==> config.mk <==
export PLATFORM = ihp-sg13g2
export DESIGN_NAME = tm1638_spi_decoder
export DESIGN_NICKNAME = d
export VERILOG_FILES = /design/src/rtl/tm1638_spi_decoder_pkg.sv /design/src/rtl/tm1638_spi_decoder_sync_edge.sv /design/src/rtl/tm1638_spi_decoder.sv
export SDC_FILE = /design/constraint.sdc
export NUM_CORES = 1
export LEC_CHECK = 0
export BUFFER_PORTS_ARGS = -buffer_cell sg13g2_buf_2
export CAP_MARGIN = 20
export CORE_MARGIN = 20
export CORE_UTILIZATION = 50
export CTS_BUF_LIST = sg13g2_buf_4 sg13g2_buf_8
export CTS_CLUSTER_SIZE = 6
export DETAILED_ROUTE_END_ITERATION = 6
export PLACE_DENSITY = 0.69
export SLEW_MARGIN = 20
export SYNTH_ARGS = -nofsm -noshare
export SYNTH_HDL_FRONTEND = slang
export SYNTH_SLANG_ARGS = --single-unit
==> constraint.sdc <==
create_clock -name i_Clk -period 4.55 [get_ports i_Clk]
set_input_delay 0.6825 -clock i_Clk [delete_from_list [all_inputs] [get_ports i_Clk]]
set_output_delay 0.6825 -clock i_Clk [all_outputs]
set_load 0.02 [all_outputs]
==> src/rtl/tm1638_spi_decoder_pkg.sv <==
//------------------------------------------------------------------------------
// Module      : tm1638_decoder_types (package)
// Description : Shared FSM state type and command constants for the TM1638
//               receive-side decoder.
// Revision    : 1.0 - initial release
//------------------------------------------------------------------------------
`default_nettype none

package tm1638_decoder_types;

    typedef enum logic [1:0] {
        IDLE = 2'd0,
        CMD  = 2'd1,
        DATA = 2'd2,
        SKIP = 2'd3
    } state_t;

    // Command class lives in byte[7:6]; class 00 is treated as unknown.
    localparam logic [1:0] CMD_DATA    = 2'b01;
    localparam logic [1:0] CMD_DISPLAY = 2'b10;
    localparam logic [1:0] CMD_ADDR    = 2'b11;
    localparam logic [7:0] KEY_READ    = 8'h42;

endpackage

`default_nettype wire

==> src/rtl/tm1638_spi_decoder_sync_edge.sv <==
//------------------------------------------------------------------------------
// Module      : tm1638_sync_edge
// Description : Synchronizes STB/CLK/DIO into the system clock domain and
//               produces single-cycle SPI-clock-rise and STB rise/fall pulses.
//               All three lines share one delay path so ordering is preserved.
// Revision    : 1.0 - initial release
//------------------------------------------------------------------------------
`default_nettype none

module tm1638_sync_edge #(
    parameter int SYNC_STAGES = 2
) (
    input  logic i_Clk,
    input  logic i_Rst,
    input  logic i_Spi_Stb,
    input  logic i_Spi_Clk,
    input  logic i_Spi_Dio,
    output logic o_Clk_Rise,
    output logic o_Stb_Rise,
    output logic o_Stb_Fall,
    output logic o_Dio
);

    // Bit order in the bundled vectors: [2]=STB, [1]=CLK, [0]=DIO.
    logic [2:0] w_raw;
    logic [2:0] w_sync;
    logic [1:0] prev_q;
    logic [1:0] prev_d;

    assign w_raw = {i_Spi_Stb, i_Spi_Clk, i_Spi_Dio};

    generate
        if (SYNC_STAGES > 0) begin : g_sync
            logic [2:0] sync_q [SYNC_STAGES];
            logic [2:0] sync_d [SYNC_STAGES];

            // Shift chain: stage 0 takes the raw pins, each later stage the one before.
            always_comb begin
                sync_d[0] = w_raw;
                for (int k = 1; k < SYNC_STAGES; k++) begin
                    sync_d[k] = sync_q[k-1];
                end
            end

            // Synchronizer flops reset to the idle-high level of the link.
            always_ff @(posedge i_Clk or posedge i_Rst) begin
                if (i_Rst) begin
                    for (int k = 0; k < SYNC_STAGES; k++) begin
                        sync_q[k] <= 3'b111;
                    end
                end else begin
                    for (int k = 0; k < SYNC_STAGES; k++) begin
                        sync_q[k] <= sync_d[k];
                    end
                end
            end

            assign w_sync = sync_q[SYNC_STAGES-1];
        end else begin : g_bypass
            assign w_sync = w_raw;
        end
    endgenerate

    assign prev_d = w_sync[2:1];

    // Edge-detect flop holding the previous synchronized STB and CLK.
    always_ff @(posedge i_Clk or posedge i_Rst) begin
        if (i_Rst) begin
            prev_q <= 2'b11;
        end else begin
            prev_q <= prev_d;
        end
    end

    assign o_Clk_Rise = w_sync[1] & ~prev_q[0];
    assign o_Stb_Rise = w_sync[2] & ~prev_q[1];
    assign o_Stb_Fall = ~w_sync[2] & prev_q[1];
    assign o_Dio      = w_sync[0];

endmodule

`default_nettype wire

==> src/rtl/tm1638_spi_decoder.sv <==
//------------------------------------------------------------------------------
// Module      : tm1638_spi_decoder
// Description : TM1638 link receiver. Reassembles LSB-first bytes, decodes
//               data / display-control / address commands and keeps a 16-byte
//               shadow of the display RAM for loopback and diagnostics.
// Revision    : 1.0 - initial release
//------------------------------------------------------------------------------
`default_nettype none

module tm1638_spi_decoder
    import tm1638_decoder_types::*;
#(
    parameter int SYNC_STAGES = 2
) (
    input  logic       i_Clk,
    input  logic       i_Rst,
    input  logic       i_SPI_Stb,
    input  logic       i_SPI_Clk,
    input  logic       i_SPI_Dio,
    input  logic [3:0] i_Rd_Addr,
    output logic [7:0] o_Rd_Data,
    output logic       o_Display_On,
    output logic [2:0] o_Brightness,
    output logic [7:0] o_Byte,
    output logic       o_Byte_Valid,
    output logic       o_Byte_Is_Cmd,
    output logic       o_Key_Read_Req,
    output logic       o_Frame_Done,
    output logic       o_Err,
    output state_t     o_Diag_State
);

    logic w_clk_rise, w_stb_rise, w_stb_fall, w_dio;

    tm1638_sync_edge #(.SYNC_STAGES(SYNC_STAGES)) u_sync_edge (
        .i_Clk      (i_Clk),
        .i_Rst      (i_Rst),
        .i_Spi_Stb  (i_SPI_Stb),
        .i_Spi_Clk  (i_SPI_Clk),
        .i_Spi_Dio  (i_SPI_Dio),
        .o_Clk_Rise (w_clk_rise),
        .o_Stb_Rise (w_stb_rise),
        .o_Stb_Fall (w_stb_fall),
        .o_Dio      (w_dio)
    );

    state_t     state_q, state_d;
    logic [2:0] bit_cnt_q, bit_cnt_d;
    logic [7:0] shift_q, shift_d;
    logic [3:0] addr_q, addr_d;
    logic       fixed_q, fixed_d;
    logic       disp_q, disp_d;
    logic [2:0] bright_q, bright_d;
    logic [7:0] byte_q, byte_d;
    logic       byte_valid_q, byte_valid_d;
    logic       byte_is_cmd_q, byte_is_cmd_d;
    logic       key_req_q, key_req_d;
    logic       frame_done_q, frame_done_d;
    logic       err_q, err_d;
    logic       got_byte_q, got_byte_d;
    logic [7:0] ram_q [16];
    logic       ram_we;
    logic [3:0] ram_waddr;
    logic [7:0] w_shift_next;

    // LSB arrives first, so new bits enter at the top and drift down.
    assign w_shift_next = {w_dio, shift_q[7:1]};

    // Next-state decode: STB rise overrides everything, then per-state byte handling.
    always_comb begin
        state_d       = state_q;
        bit_cnt_d     = bit_cnt_q;
        shift_d       = shift_q;
        addr_d        = addr_q;
        fixed_d       = fixed_q;
        disp_d        = disp_q;
        bright_d      = bright_q;
        byte_d        = byte_q;
        byte_valid_d  = 1'b0;
        byte_is_cmd_d = byte_is_cmd_q;
        key_req_d     = 1'b0;
        frame_done_d  = 1'b0;
        err_d         = err_q;
        got_byte_d    = got_byte_q;
        ram_we        = 1'b0;
        ram_waddr     = addr_q;

        if (w_stb_rise) begin
            // A clock edge detected in the same cycle is deliberately dropped.
            state_d      = IDLE;
            if (bit_cnt_q != 3'd0) begin
                err_d = 1'b1;
            end
            frame_done_d = got_byte_q;
            got_byte_d   = 1'b0;
            bit_cnt_d    = 3'd0;
            shift_d      = 8'h00;
        end else begin
            case (state_q)
                IDLE: begin
                    if (w_stb_fall) begin
                        state_d    = CMD;
                        bit_cnt_d  = 3'd0;
                        shift_d    = 8'h00;
                        got_byte_d = 1'b0;
                    end
                end
                CMD, DATA: begin
                    if (w_clk_rise) begin
                        shift_d = w_shift_next;
                        if (bit_cnt_q == 3'd7) begin
                            bit_cnt_d     = 3'd0;
                            byte_d        = w_shift_next;
                            byte_valid_d  = 1'b1;
                            byte_is_cmd_d = (state_q == CMD);
                            got_byte_d    = 1'b1;
                            if (state_q == CMD) begin
                                case (w_shift_next[7:6])
                                    CMD_DATA: begin
                                        // Within the data class only bit 1 separates a key read.
                                        if ((w_shift_next & KEY_READ) == KEY_READ) begin
                                            key_req_d = 1'b1;
                                        end else begin
                                            fixed_d = w_shift_next[2];
                                        end
                                        state_d = SKIP;
                                    end
                                    CMD_DISPLAY: begin
                                        disp_d   = w_shift_next[3];
                                        bright_d = w_shift_next[2:0];
                                        state_d  = SKIP;
                                    end
                                    CMD_ADDR: begin
                                        addr_d  = w_shift_next[3:0];
                                        state_d = DATA;
                                    end
                                    default: begin
                                        err_d   = 1'b1;
                                        state_d = SKIP;
                                    end
                                endcase
                            end else begin
                                ram_we = 1'b1;
                                if (!fixed_q) begin
                                    addr_d = addr_q + 4'd1;
                                end
                            end
                        end else begin
                            bit_cnt_d = bit_cnt_q + 3'd1;
                        end
                    end
                end
                default: begin
                    // SKIP: clock edges ignored until STB rises.
                end
            endcase
        end
    end

    // State, control and shadow-RAM registers.
    always_ff @(posedge i_Clk or posedge i_Rst) begin
        if (i_Rst) begin
            state_q       <= IDLE;
            bit_cnt_q     <= 3'd0;
            shift_q       <= 8'h00;
            addr_q        <= 4'd0;
            fixed_q       <= 1'b0;
            disp_q        <= 1'b0;
            bright_q      <= 3'd0;
            byte_q        <= 8'h00;
            byte_valid_q  <= 1'b0;
            byte_is_cmd_q <= 1'b0;
            key_req_q     <= 1'b0;
            frame_done_q  <= 1'b0;
            err_q         <= 1'b0;
            got_byte_q    <= 1'b0;
            for (int k = 0; k < 16; k++) begin
                ram_q[k] <= 8'h00;
            end
        end else begin
            state_q       <= state_d;
            bit_cnt_q     <= bit_cnt_d;
            shift_q       <= shift_d;
            addr_q        <= addr_d;
            fixed_q       <= fixed_d;
            disp_q        <= disp_d;
            bright_q      <= bright_d;
            byte_q        <= byte_d;
            byte_valid_q  <= byte_valid_d;
            byte_is_cmd_q <= byte_is_cmd_d;
            key_req_q     <= key_req_d;
            frame_done_q  <= frame_done_d;
            err_q         <= err_d;
            got_byte_q    <= got_byte_d;
            if (ram_we) begin
                ram_q[ram_waddr] <= w_shift_next;
            end
        end
    end

    assign o_Rd_Data      = ram_q[i_Rd_Addr];
    assign o_Display_On   = disp_q;
    assign o_Brightness   = bright_q;
    assign o_Byte         = byte_q;
    assign o_Byte_Valid   = byte_valid_q;
    assign o_Byte_Is_Cmd  = byte_is_cmd_q;
    assign o_Key_Read_Req = key_req_q;
    assign o_Frame_Done   = frame_done_q;
    assign o_Err          = err_q;
    assign o_Diag_State   = state_q;

endmodule

`default_nettype wire
==> metrics.txt, run 1 <==
routed wl Metal3 11110 um; routed wire length 24770 um; most used flip-flop cell after synthesis dfrbpq_1; Metal2 GRT Util 19.29%; CTS Buf Count 49; clk_skew 0.007378 ns; Mapped Area 14150 um2; GRT Total Usage 7.881%; Metal3 Track Usage GR 12.90%; core area 27310 um2; dpl cell area 14430 um2; CTS Hold Bufs 0; Mapped Cells 588; WL/cell 35.58 um; Hold Violations, Final 0; post-route cell area 15640 um2; Final Cycle Share 60.64%; Ant. Diodes 0; CTS Buffer Depth 3; Setup crit start kind input port; share of cells above drive strength 1 13.07%; Metal4 usage 0%; area grow syn2layout 10.55%; cell taking the most area after synthesis dfrbpq_1; GPL Wtd Cong 0.4961; VDD IR max 2.288 mV; number of DRC markers in iteration 0 350; post-synth top area share 59.20%; Final Util 57.29%; min cycle time layout 2.759 ns; Die Wd 208.2 um; top post-synthesis cells by area dfrbpq_1 (59%), mux2_1 (16%), mux4_1 (8.6%); Max H-tree Level 5; violated checks fanout limit; Initial Util 51.82%; crit path kind input port to primary output; DR pass1 iterations 5; Row Count 43; max-slew violations 0; worst slew pin tran 1.243 ns; crit path DAT 2.08 ns; Metal2 Wirelength 13100 um; Metal4 routed WL 554 um; CP cell instances buf_2 -> buf_1 -> buf_1 -> mux4_1 -> a22oi_1 -> nand2_1 -> buf_2; vias in the first global route 5297; count leader, synth dfrbpq_1; # Max-Cap Violations 0; CTS tree done; setup TNS 0 ns; Power Dens Cells 218.1 nW/um2; Top Usage Layer GRT Metal2; Synth Net Count 597; Clk Latency, worst-skew pair 0.31 ns; die height 208.2 um; die area 43360 um2; fillcell total 1323; average size of a mapped cell 24.07 um2; max-fanout violation count 1; Peak Freq 362.4 MHz; DRT antenna net count 0; P_leak 0.8394 uW; area of the multi-input gates 5147 um2; Post-CTS Setup Inserts 0; Distinct cells, synth 31; slowest stage delay, CP 0.37 ns; total gr overflow 0; port buffer count 35; initial antenna violation count 0; Seq/Total Area, Yosys 59.20%; crit path max-delay cell type buf_1; number of synthesized register bits 171; FF+latch area 8377 um2; CTS root buf buf_8; outcome finished, violations left; I/O pins 36; routed via count 4970; Avg Vias per Cell 7.141; Synth Warn # 1; tap cells 0; Req. time, crit path 3.87 ns; Slew headroom 50.43%; Clock Sinks 171; CP max FO 7; first-pass GRT wire length 38240 um; RSZ-0062 raised after global routing false; fin nets 696; post-cts resize count 0; Remaining DRCs 0; Synth top cells by count dfrbpq_1 (171), mux2_1 (122), nand2_1 (54); Critical Path End Type primary output; largest net degree at the start of global routing 17; # setup viols final 0; CTS clock-pin slew for the worst setup and hold paths 0.03 ns; worst hold path class flip-flop to flip-flop; DP HPWL 17800 um
placed cells by master (no fill, tap or decap), drive strengths merged:
| cell | n |
|---|---|
| a21oi | 13 |
| a221oi | 1 |
| a22oi | 19 |
| and2 | 2 |
| and3 | 1 |
| and4 | 1 |
| buf | 154 |
| dfrbpq | 171 |
| inv | 25 |
| mux2 | 122 |
| mux4 | 32 |
| nand2 | 55 |
| nand2b | 8 |
| nand3 | 10 |
| nand3b | 1 |
| nand4 | 2 |
| nor2 | 12 |
| nor2b | 9 |
| nor3 | 10 |
| nor4 | 2 |
| o21ai | 41 |
| or2 | 2 |
| or3 | 2 |
| or4 | 1 |
final timing paths:
path / slack [ns] / cells past startpoint / end / start
min reg2reg: 0.19 / 0 / u_sync_edge.w_sync[2]$_DFF_PP1_ / u_sync_edge.g_sync.sync_d[2]$_DFF_PP1_
min: 0.19 / 0 / u_sync_edge.w_sync[2]$_DFF_PP1_ / u_sync_edge.g_sync.sync_d[2]$_DFF_PP1_
max in group asynchronous: 2.85 / 6 / ram_q[92]$_DFFE_PP0P_ / i_Rst
max reg2reg: 2.43 / 5 / ram_q[48]$_DFFE_PP0P_ / u_sync_edge.prev_q[0]$_DFF_PP1_
min in group asynchronous: 0.73 / 2 / u_sync_edge.prev_q[1]$_DFF_PP1_ / i_Rst
max: 1.79 / 7 / o_Rd_Data[7] / i_Rd_Addr[0]
critical path, delay by kind of cell:
kind | cells | cell delay, ns
AO/OA/AOI/OAI | 1 | 0.11
AND/OR/NAND/NOR | 1 | 0.10
buffers and inverters | 4 | 0.86
multiplexers | 1 | 0.33
flip-flops by register name, indices dropped and copies added, names as in the netlist, 3 cells and up:
signal / flops
u_sync_edge.g_sync.sync_d: 3
ram_q: 128
bit_cnt_q: 3
o_Byte: 8
addr_q: 4
u_sync_edge.w_sync: 3
o_Brightness: 3
shift_q: 7
cells by family (layout without fill, tap and decap cells):
group	count (synthesis)	in the layout	synth area share, %
AO/OA/AOI/OAI	74	74	5.021
buffers and inverters	71	179	4.424
AND/OR/NAND/NOR	118	118	7.091
multiplexers	154	154	24.26
flip-flops	171	171	59.20
routing by layer:
| layer | vias to the layer above | part of all wire (%) |
|---|---|---|
| Metal2 | 2378 | 53 |
| Metal1 | 2492 | - |
| Metal4 | 3 | 2.2 |
| Metal5 | - | 0.028 |
| Metal3 | 97 | 45 |
power by group:
group          switching [uW]  internal [uW]  total, uW
Clock                     442            795       1240
Combinational            68.0           50.0        118
Sequential               10.7           2050       2060
area by class of cell:
| type | count | area share [%] |
|---|---|---|
| sequential | 171 | 53.55 |
| multi-input combinational | 346 | 32.90 |
| clock buffer | 49 | 7.388 |
| timing repair buffer | 105 | 5.277 |
| inverter | 14 | 0.4987 |
| clock inverter | 11 | 0.3827 |
per-stage QoR:
stage	power, uW	setup slack, ns	hold slack [ns]	instances
floorplan	2174	0.7531	0.1836	588
global placement	2188	1.826	0.1861	636
detailed placement	2192	1.782	0.1859	636
CTS	3419	1.776	0.1939	696
global route	3495	1.693	0.2007	696
finish	3412	1.791	0.1935	696
(Power assumes the default switching activity.)
==> run 2, diff against run 1 <==
==> constraint.sdc (replaced) <==
create_clock -name i_Clk -period 2.6 [get_ports i_Clk]
set_input_delay 0.39 -clock i_Clk [delete_from_list [all_inputs] [get_ports i_Clk]]
set_output_delay 0.39 -clock i_Clk [all_outputs]
set_load 0.02 [all_outputs]
==> metrics.txt, run 2 (synthesis results as in run 1) <==
Worst Reg2Reg Path Length in Cells 6; VDD IR max 4.190 mV; port buffer count 35; first-pass GRT wire length 39120 um; Slew headroom 74.48%; WL/cell 35.73 um; CTS Buf Count 49; DRT antenna net count 0; Max Used Layer Metal5; CTS clock-pin slew for the worst setup and hold paths 0.03 ns; Peak Freq 528.0 MHz; Metal2 Wirelength 13510 um; vias in the first global route 5359; Metal4 routed WL 793 um; Avg Vias per Cell 7.141; post-cts resize count 0; tap cells 0; fin nets 703; r2r setup slk 0.81 ns; max-fanout violation count 1; DP HPWL 18570 um; reg-to-reg startpoint u_sync_edge.prev_q[0]$_DFF_PP1_; fillcell total 1333; GPL Wtd Cong 0.5002; # Max-Cap Violations 0; post-route cell area 15700 um2; Setup crit start kind input port; largest net degree at the start of global routing 17; Req. time, crit path 2.21 ns; crit path DAT 1.50 ns; crit path kind input port to primary output; setup TNS 0 ns; Critical Path End Type primary output; CTS root buf buf_8; CP max FO 8; CTS tree done; initial antenna violation count 0; die area 43360 um2; dpl cell area 14490 um2; Max H-tree Level 5; Largest register FFs 128; core area 27310 um2; Clock Sinks 171; CP startpoint i_Rd_Addr[0]; Largest Register ram_q; Final Cycle Share 72.85%; most frequent cells in the layout dfrbpq_1 (171), mux2_1 (122), buf_1 (74); max-slew violations 0; Clk Latency, worst-skew pair 0.31 ns; I/O pins 36; GRT Total Usage 8.006%; worst slew pin tran 0.6399 ns; Ant. Diodes 0; number of DRC markers in iteration 0 268; area grow syn2layout 10.96%; die height 208.2 um; Worst Hold Launch u_sync_edge.g_sync.sync_d[1]$_DFF_PP1_; most common cell after layout, fill and taps aside dfrbpq_1; clk_skew 0.009827 ns; Remaining DRCs 0; violated checks fanout limit; routed wl Metal3 10810 um; routed wire length 25120 um; DR pass1 iterations 4; Post-CTS Setup Inserts 0; worst hold path class flip-flop to flip-flop; P_leak 0.8317 uW; Hold Violations, Final 0; CTS Hold Bufs 0; Hold Path Cell Cnt 0; Power Dens Cells 381.0 nW/um2; routed via count 5020; hold worst-path end u_sync_edge.w_sync[1]$_DFF_PP1_; RSZ-0062 raised after global routing false; Row Count 43; Initial Util 51.82%; reg-to-reg endpoint ram_q[72]$_DFFE_PP0P_; min cycle time layout 1.894 ns; # setup viols final 0; total gr overflow 0; outcome finished, violations left; share of cells above drive strength 1 13.51%; Die Wd 208.2 um; CTS Buffer Depth 3
==> run 2: power breakdown <==
part | switching, uW | internal, uW
logic | 122 | 88.9
registers | 18.8 | 3580
clock network | 780 | 1390
==> run 2: area by class of cell <==
cell class | count | area [um2] | area share (%)
sequential | 171 | 8377 | 53.35
clock buffer | 49 | 1156 | 7.361
multi-input combinational | 346 | 5147 | 32.78
timing repair buffer | 112 | 881.8 | 5.616
clock inverter | 11 | 59.88 | 0.3813
inverter | 14 | 79.83 | 0.5084
==> run 2: how the worst max path moves through the flow <==
stage                       endpoint  cells after the start
3_5_place_dp            o_Rd_Data[6]                      7
4_1_cts                 o_Rd_Data[6]                      7
5_1_grt                 o_Rd_Data[6]                      7
3_3_place_gp            o_Rd_Data[0]                      7
6_report                o_Rd_Data[6]                      7
2_1_floorplan  addr_q[0]$_DFFE_PP0P_                      1
==> run 2: per-layer routing <==
metal | up-vias | track usage (%)
Metal4 | 2 | 0.1757
Metal5 | - | 0
Metal1 | 2495 | -
Metal3 | 127 | 12.43
Metal2 | 2396 | 20.28
==> run 2: critical path: stages <==
cell and delay (ns):
buf_2 0.13, buf_2 0.14, buf_2 0.21, mux4_1 0.28
a22oi_1 0.14, nand2_1 0.10, buf_2 0.11
==> run 2: through the flow <==
stage               power, uW  util (%)  hold WS, ns  setup slack (ns)  instances
finish                   5982     57.50       0.1927            0.7060        703
global route             6129     57.50       0.1648            0.6332        703
CTS                      5991     57.50       0.1721            0.6936        703
detailed placement       3839     53.05       0.1870            0.7174        643
global placement         3833     53.05       0.1855            0.7176        643
floorplan                3788         -       0.1836            0.5227        588
==> run 3, diff against run 2 <==
--- a/config.mk
+++ b/config.mk
@@ -12,7 +12,7 @@
 export CTS_BUF_LIST = sg13g2_buf_4 sg13g2_buf_8
 export CTS_CLUSTER_SIZE = 6
 export DETAILED_ROUTE_END_ITERATION = 6
-export PLACE_DENSITY = 0.69
+export PLACE_DENSITY = 0.72
 export SLEW_MARGIN = 20
 export SYNTH_ARGS = -nofsm -noshare
 export SYNTH_HDL_FRONTEND = slang
==> constraint.sdc (replaced) <==
create_clock -name i_Clk -period 1.6 [get_ports i_Clk]
set_input_delay 0.24 -clock i_Clk [delete_from_list [all_inputs] [get_ports i_Clk]]
set_output_delay 0.24 -clock i_Clk [all_outputs]
set_load 0.02 [all_outputs]
==> metrics.txt, run 3 (synthesis results as in run 1) <==
number of DRC markers in iteration 0 328; CTS Buf Count 49; # Max-Cap Violations 0; crit path DAT 1.22 ns; first-pass GRT wire length 39510 um; Setup crit start kind input port; Peak Freq 686.9 MHz; Final Cycle Share 91.00%; fillcell total 1300; Clk Latency, worst-skew pair 0.31 ns; post-cts resize count 0; Max H-tree Level 5; initial antenna violation count 0; Critical Path End Type primary output; Remaining DRCs 0; FF+latch area 8377 um2; DR pass1 iterations 4; Power Dens Cells 607.0 nW/um2; fin nets 721; Clock Sinks 171; Die Wd 208.2 um; Hold Violations, Final 0; CTS tree done; routed wire length 25730 um; CTS clock-pin slew for the worst setup and hold paths 0.03 ns; WL/cell 35.69 um; violated checks fanout limit; clk_skew 0.008148 ns; outcome finished, violations left; DP HPWL 18520 um; die area 43360 um2; GRT Total Usage 8.200%; min cycle time layout 1.456 ns; most common cell after layout, fill and taps aside dfrbpq_1; setup TNS 0 ns; Avg Vias per Cell 7.046; worst hold path class input port to flip-flop; Initial Util 51.82%; part of the power in registers 60.2%; Comb pwr share 3.7%; Largest register FFs 128; VDD IR max 4.460 mV; Slew headroom 84.92%; most frequent cells in the layout dfrbpq_1 (171), mux2_1 (122), buf_1 (68); DRT antenna net count 0; CTS Buffer Depth 3; routed via count 5080; Cells after DPL 661; Finished Layout Cells 721; Req. time, crit path 1.36 ns; max-slew violations 0; CTS Hold Bufs 0; share of cells above drive strength 1 16.50%; crit path kind input port to primary output; GPL Wtd Cong 0.4978; core area 27310 um2; P_leak 0.8212 uW; Row Count 43; # setup viols final 0; internal power 8235 uW; tap cells 0; Final Util 58.62%; Net Switching 1482 uW; total gr overflow 0; max-fanout violation count 1; Post-CTS Setup Inserts 0; RSZ-0062 raised after global routing false; worst slew pin tran 0.3782 ns; switching share of power 15.25%; Largest Register ram_q; CP max FO 6; I/O pins 36; largest net degree at the start of global routing 17; CTS root buf buf_8; Clock power frac 36.1%; port buffer count 35; area of the multi-input gates 5147 um2; die height 208.2 um; vias in the first global route 5369; Ant. Diodes 0; area grow syn2layout 13.13%
## run 3: routing by layer
| layer | vias to the layer above | wire (um) | GRT usage, % |
|---|---|---|---|
| Metal4 | 2 | 767 | 0.1240 |
| Metal1 | 2538 | - | - |
| Metal3 | 98 | 11550 | 13.28 |
| Metal2 | 2442 | 13380 | 20.12 |
| Metal5 | - | 28 | 0 |
## run 3: power by group through the flow
stage          sequential, uW  combinational, uW  clock [uW]
2_1_floorplan            5880                264           0
4_1_cts                  5850                359        3530
3_5_place_dp             5900                358           0
5_1_grt                  5850                385        3720
3_3_place_gp             5900                348           0
6_report                 5850                360        3510
## run 3: layout make-up
class	count	share of cell area, %
flip-flops and latches	171	52.33
multi-input cells	346	32.15
repair buffers	130	7.401
clock buffers	49	7.220
inverters	14	0.5214
clock inverters	11	0.3740
## run 3: per-stage QoR
step,power [uW],hold slack (ns),instance area [um2],setup slack (ns)
after detailed placement,6255,0.1842,14790,0.1532
after CTS,9739,0.02147,16010,0.1523
after floorplan,6145,0.1836,14160,0.1739
after global placement,6244,0.1854,14790,0.1735
after global routing,9957,0.01337,16010,0.03798
final,9717,0.04175,16010,0.1441
## run 3: final timing paths
| path | start | to | slack [ns] | cells past startpoint |
|---|---|---|---|---|
| min in group asynchronous | i_Rst | o_Byte[1]$_DFFE_PP0P_ | 0.18 | 2 |
| hold / removal | i_SPI_Stb | u_sync_edge.g_sync.sync_d[2]$_DFF_PP1_ | 0.04 | 2 |
| setup / recovery | i_Rd_Addr[0] | o_Rd_Data[2] | 0.14 | 6 |
| hold reg to reg | u_sync_edge.g_sync.sync_d[0]$_DFF_PP1_ | u_sync_edge.w_sync[0]$_DFF_PP1_ | 0.19 | 0 |
| max in group asynchronous | i_Rst | u_sync_edge.w_sync[0]$_DFF_PP1_ | 0.87 | 5 |
| setup reg to reg | u_sync_edge.prev_q[0]$_DFF_PP1_ | ram_q[0]$_DFFE_PP0P_ | 0.17 | 7 |
## run 3: worst max-delay path: stages
cell and delay (ns):
buf_2 0.12, buf_1 0.26, mux4_1 0.29, a22oi_1 0.11, nand2_1 0.08, buf_2 0.11
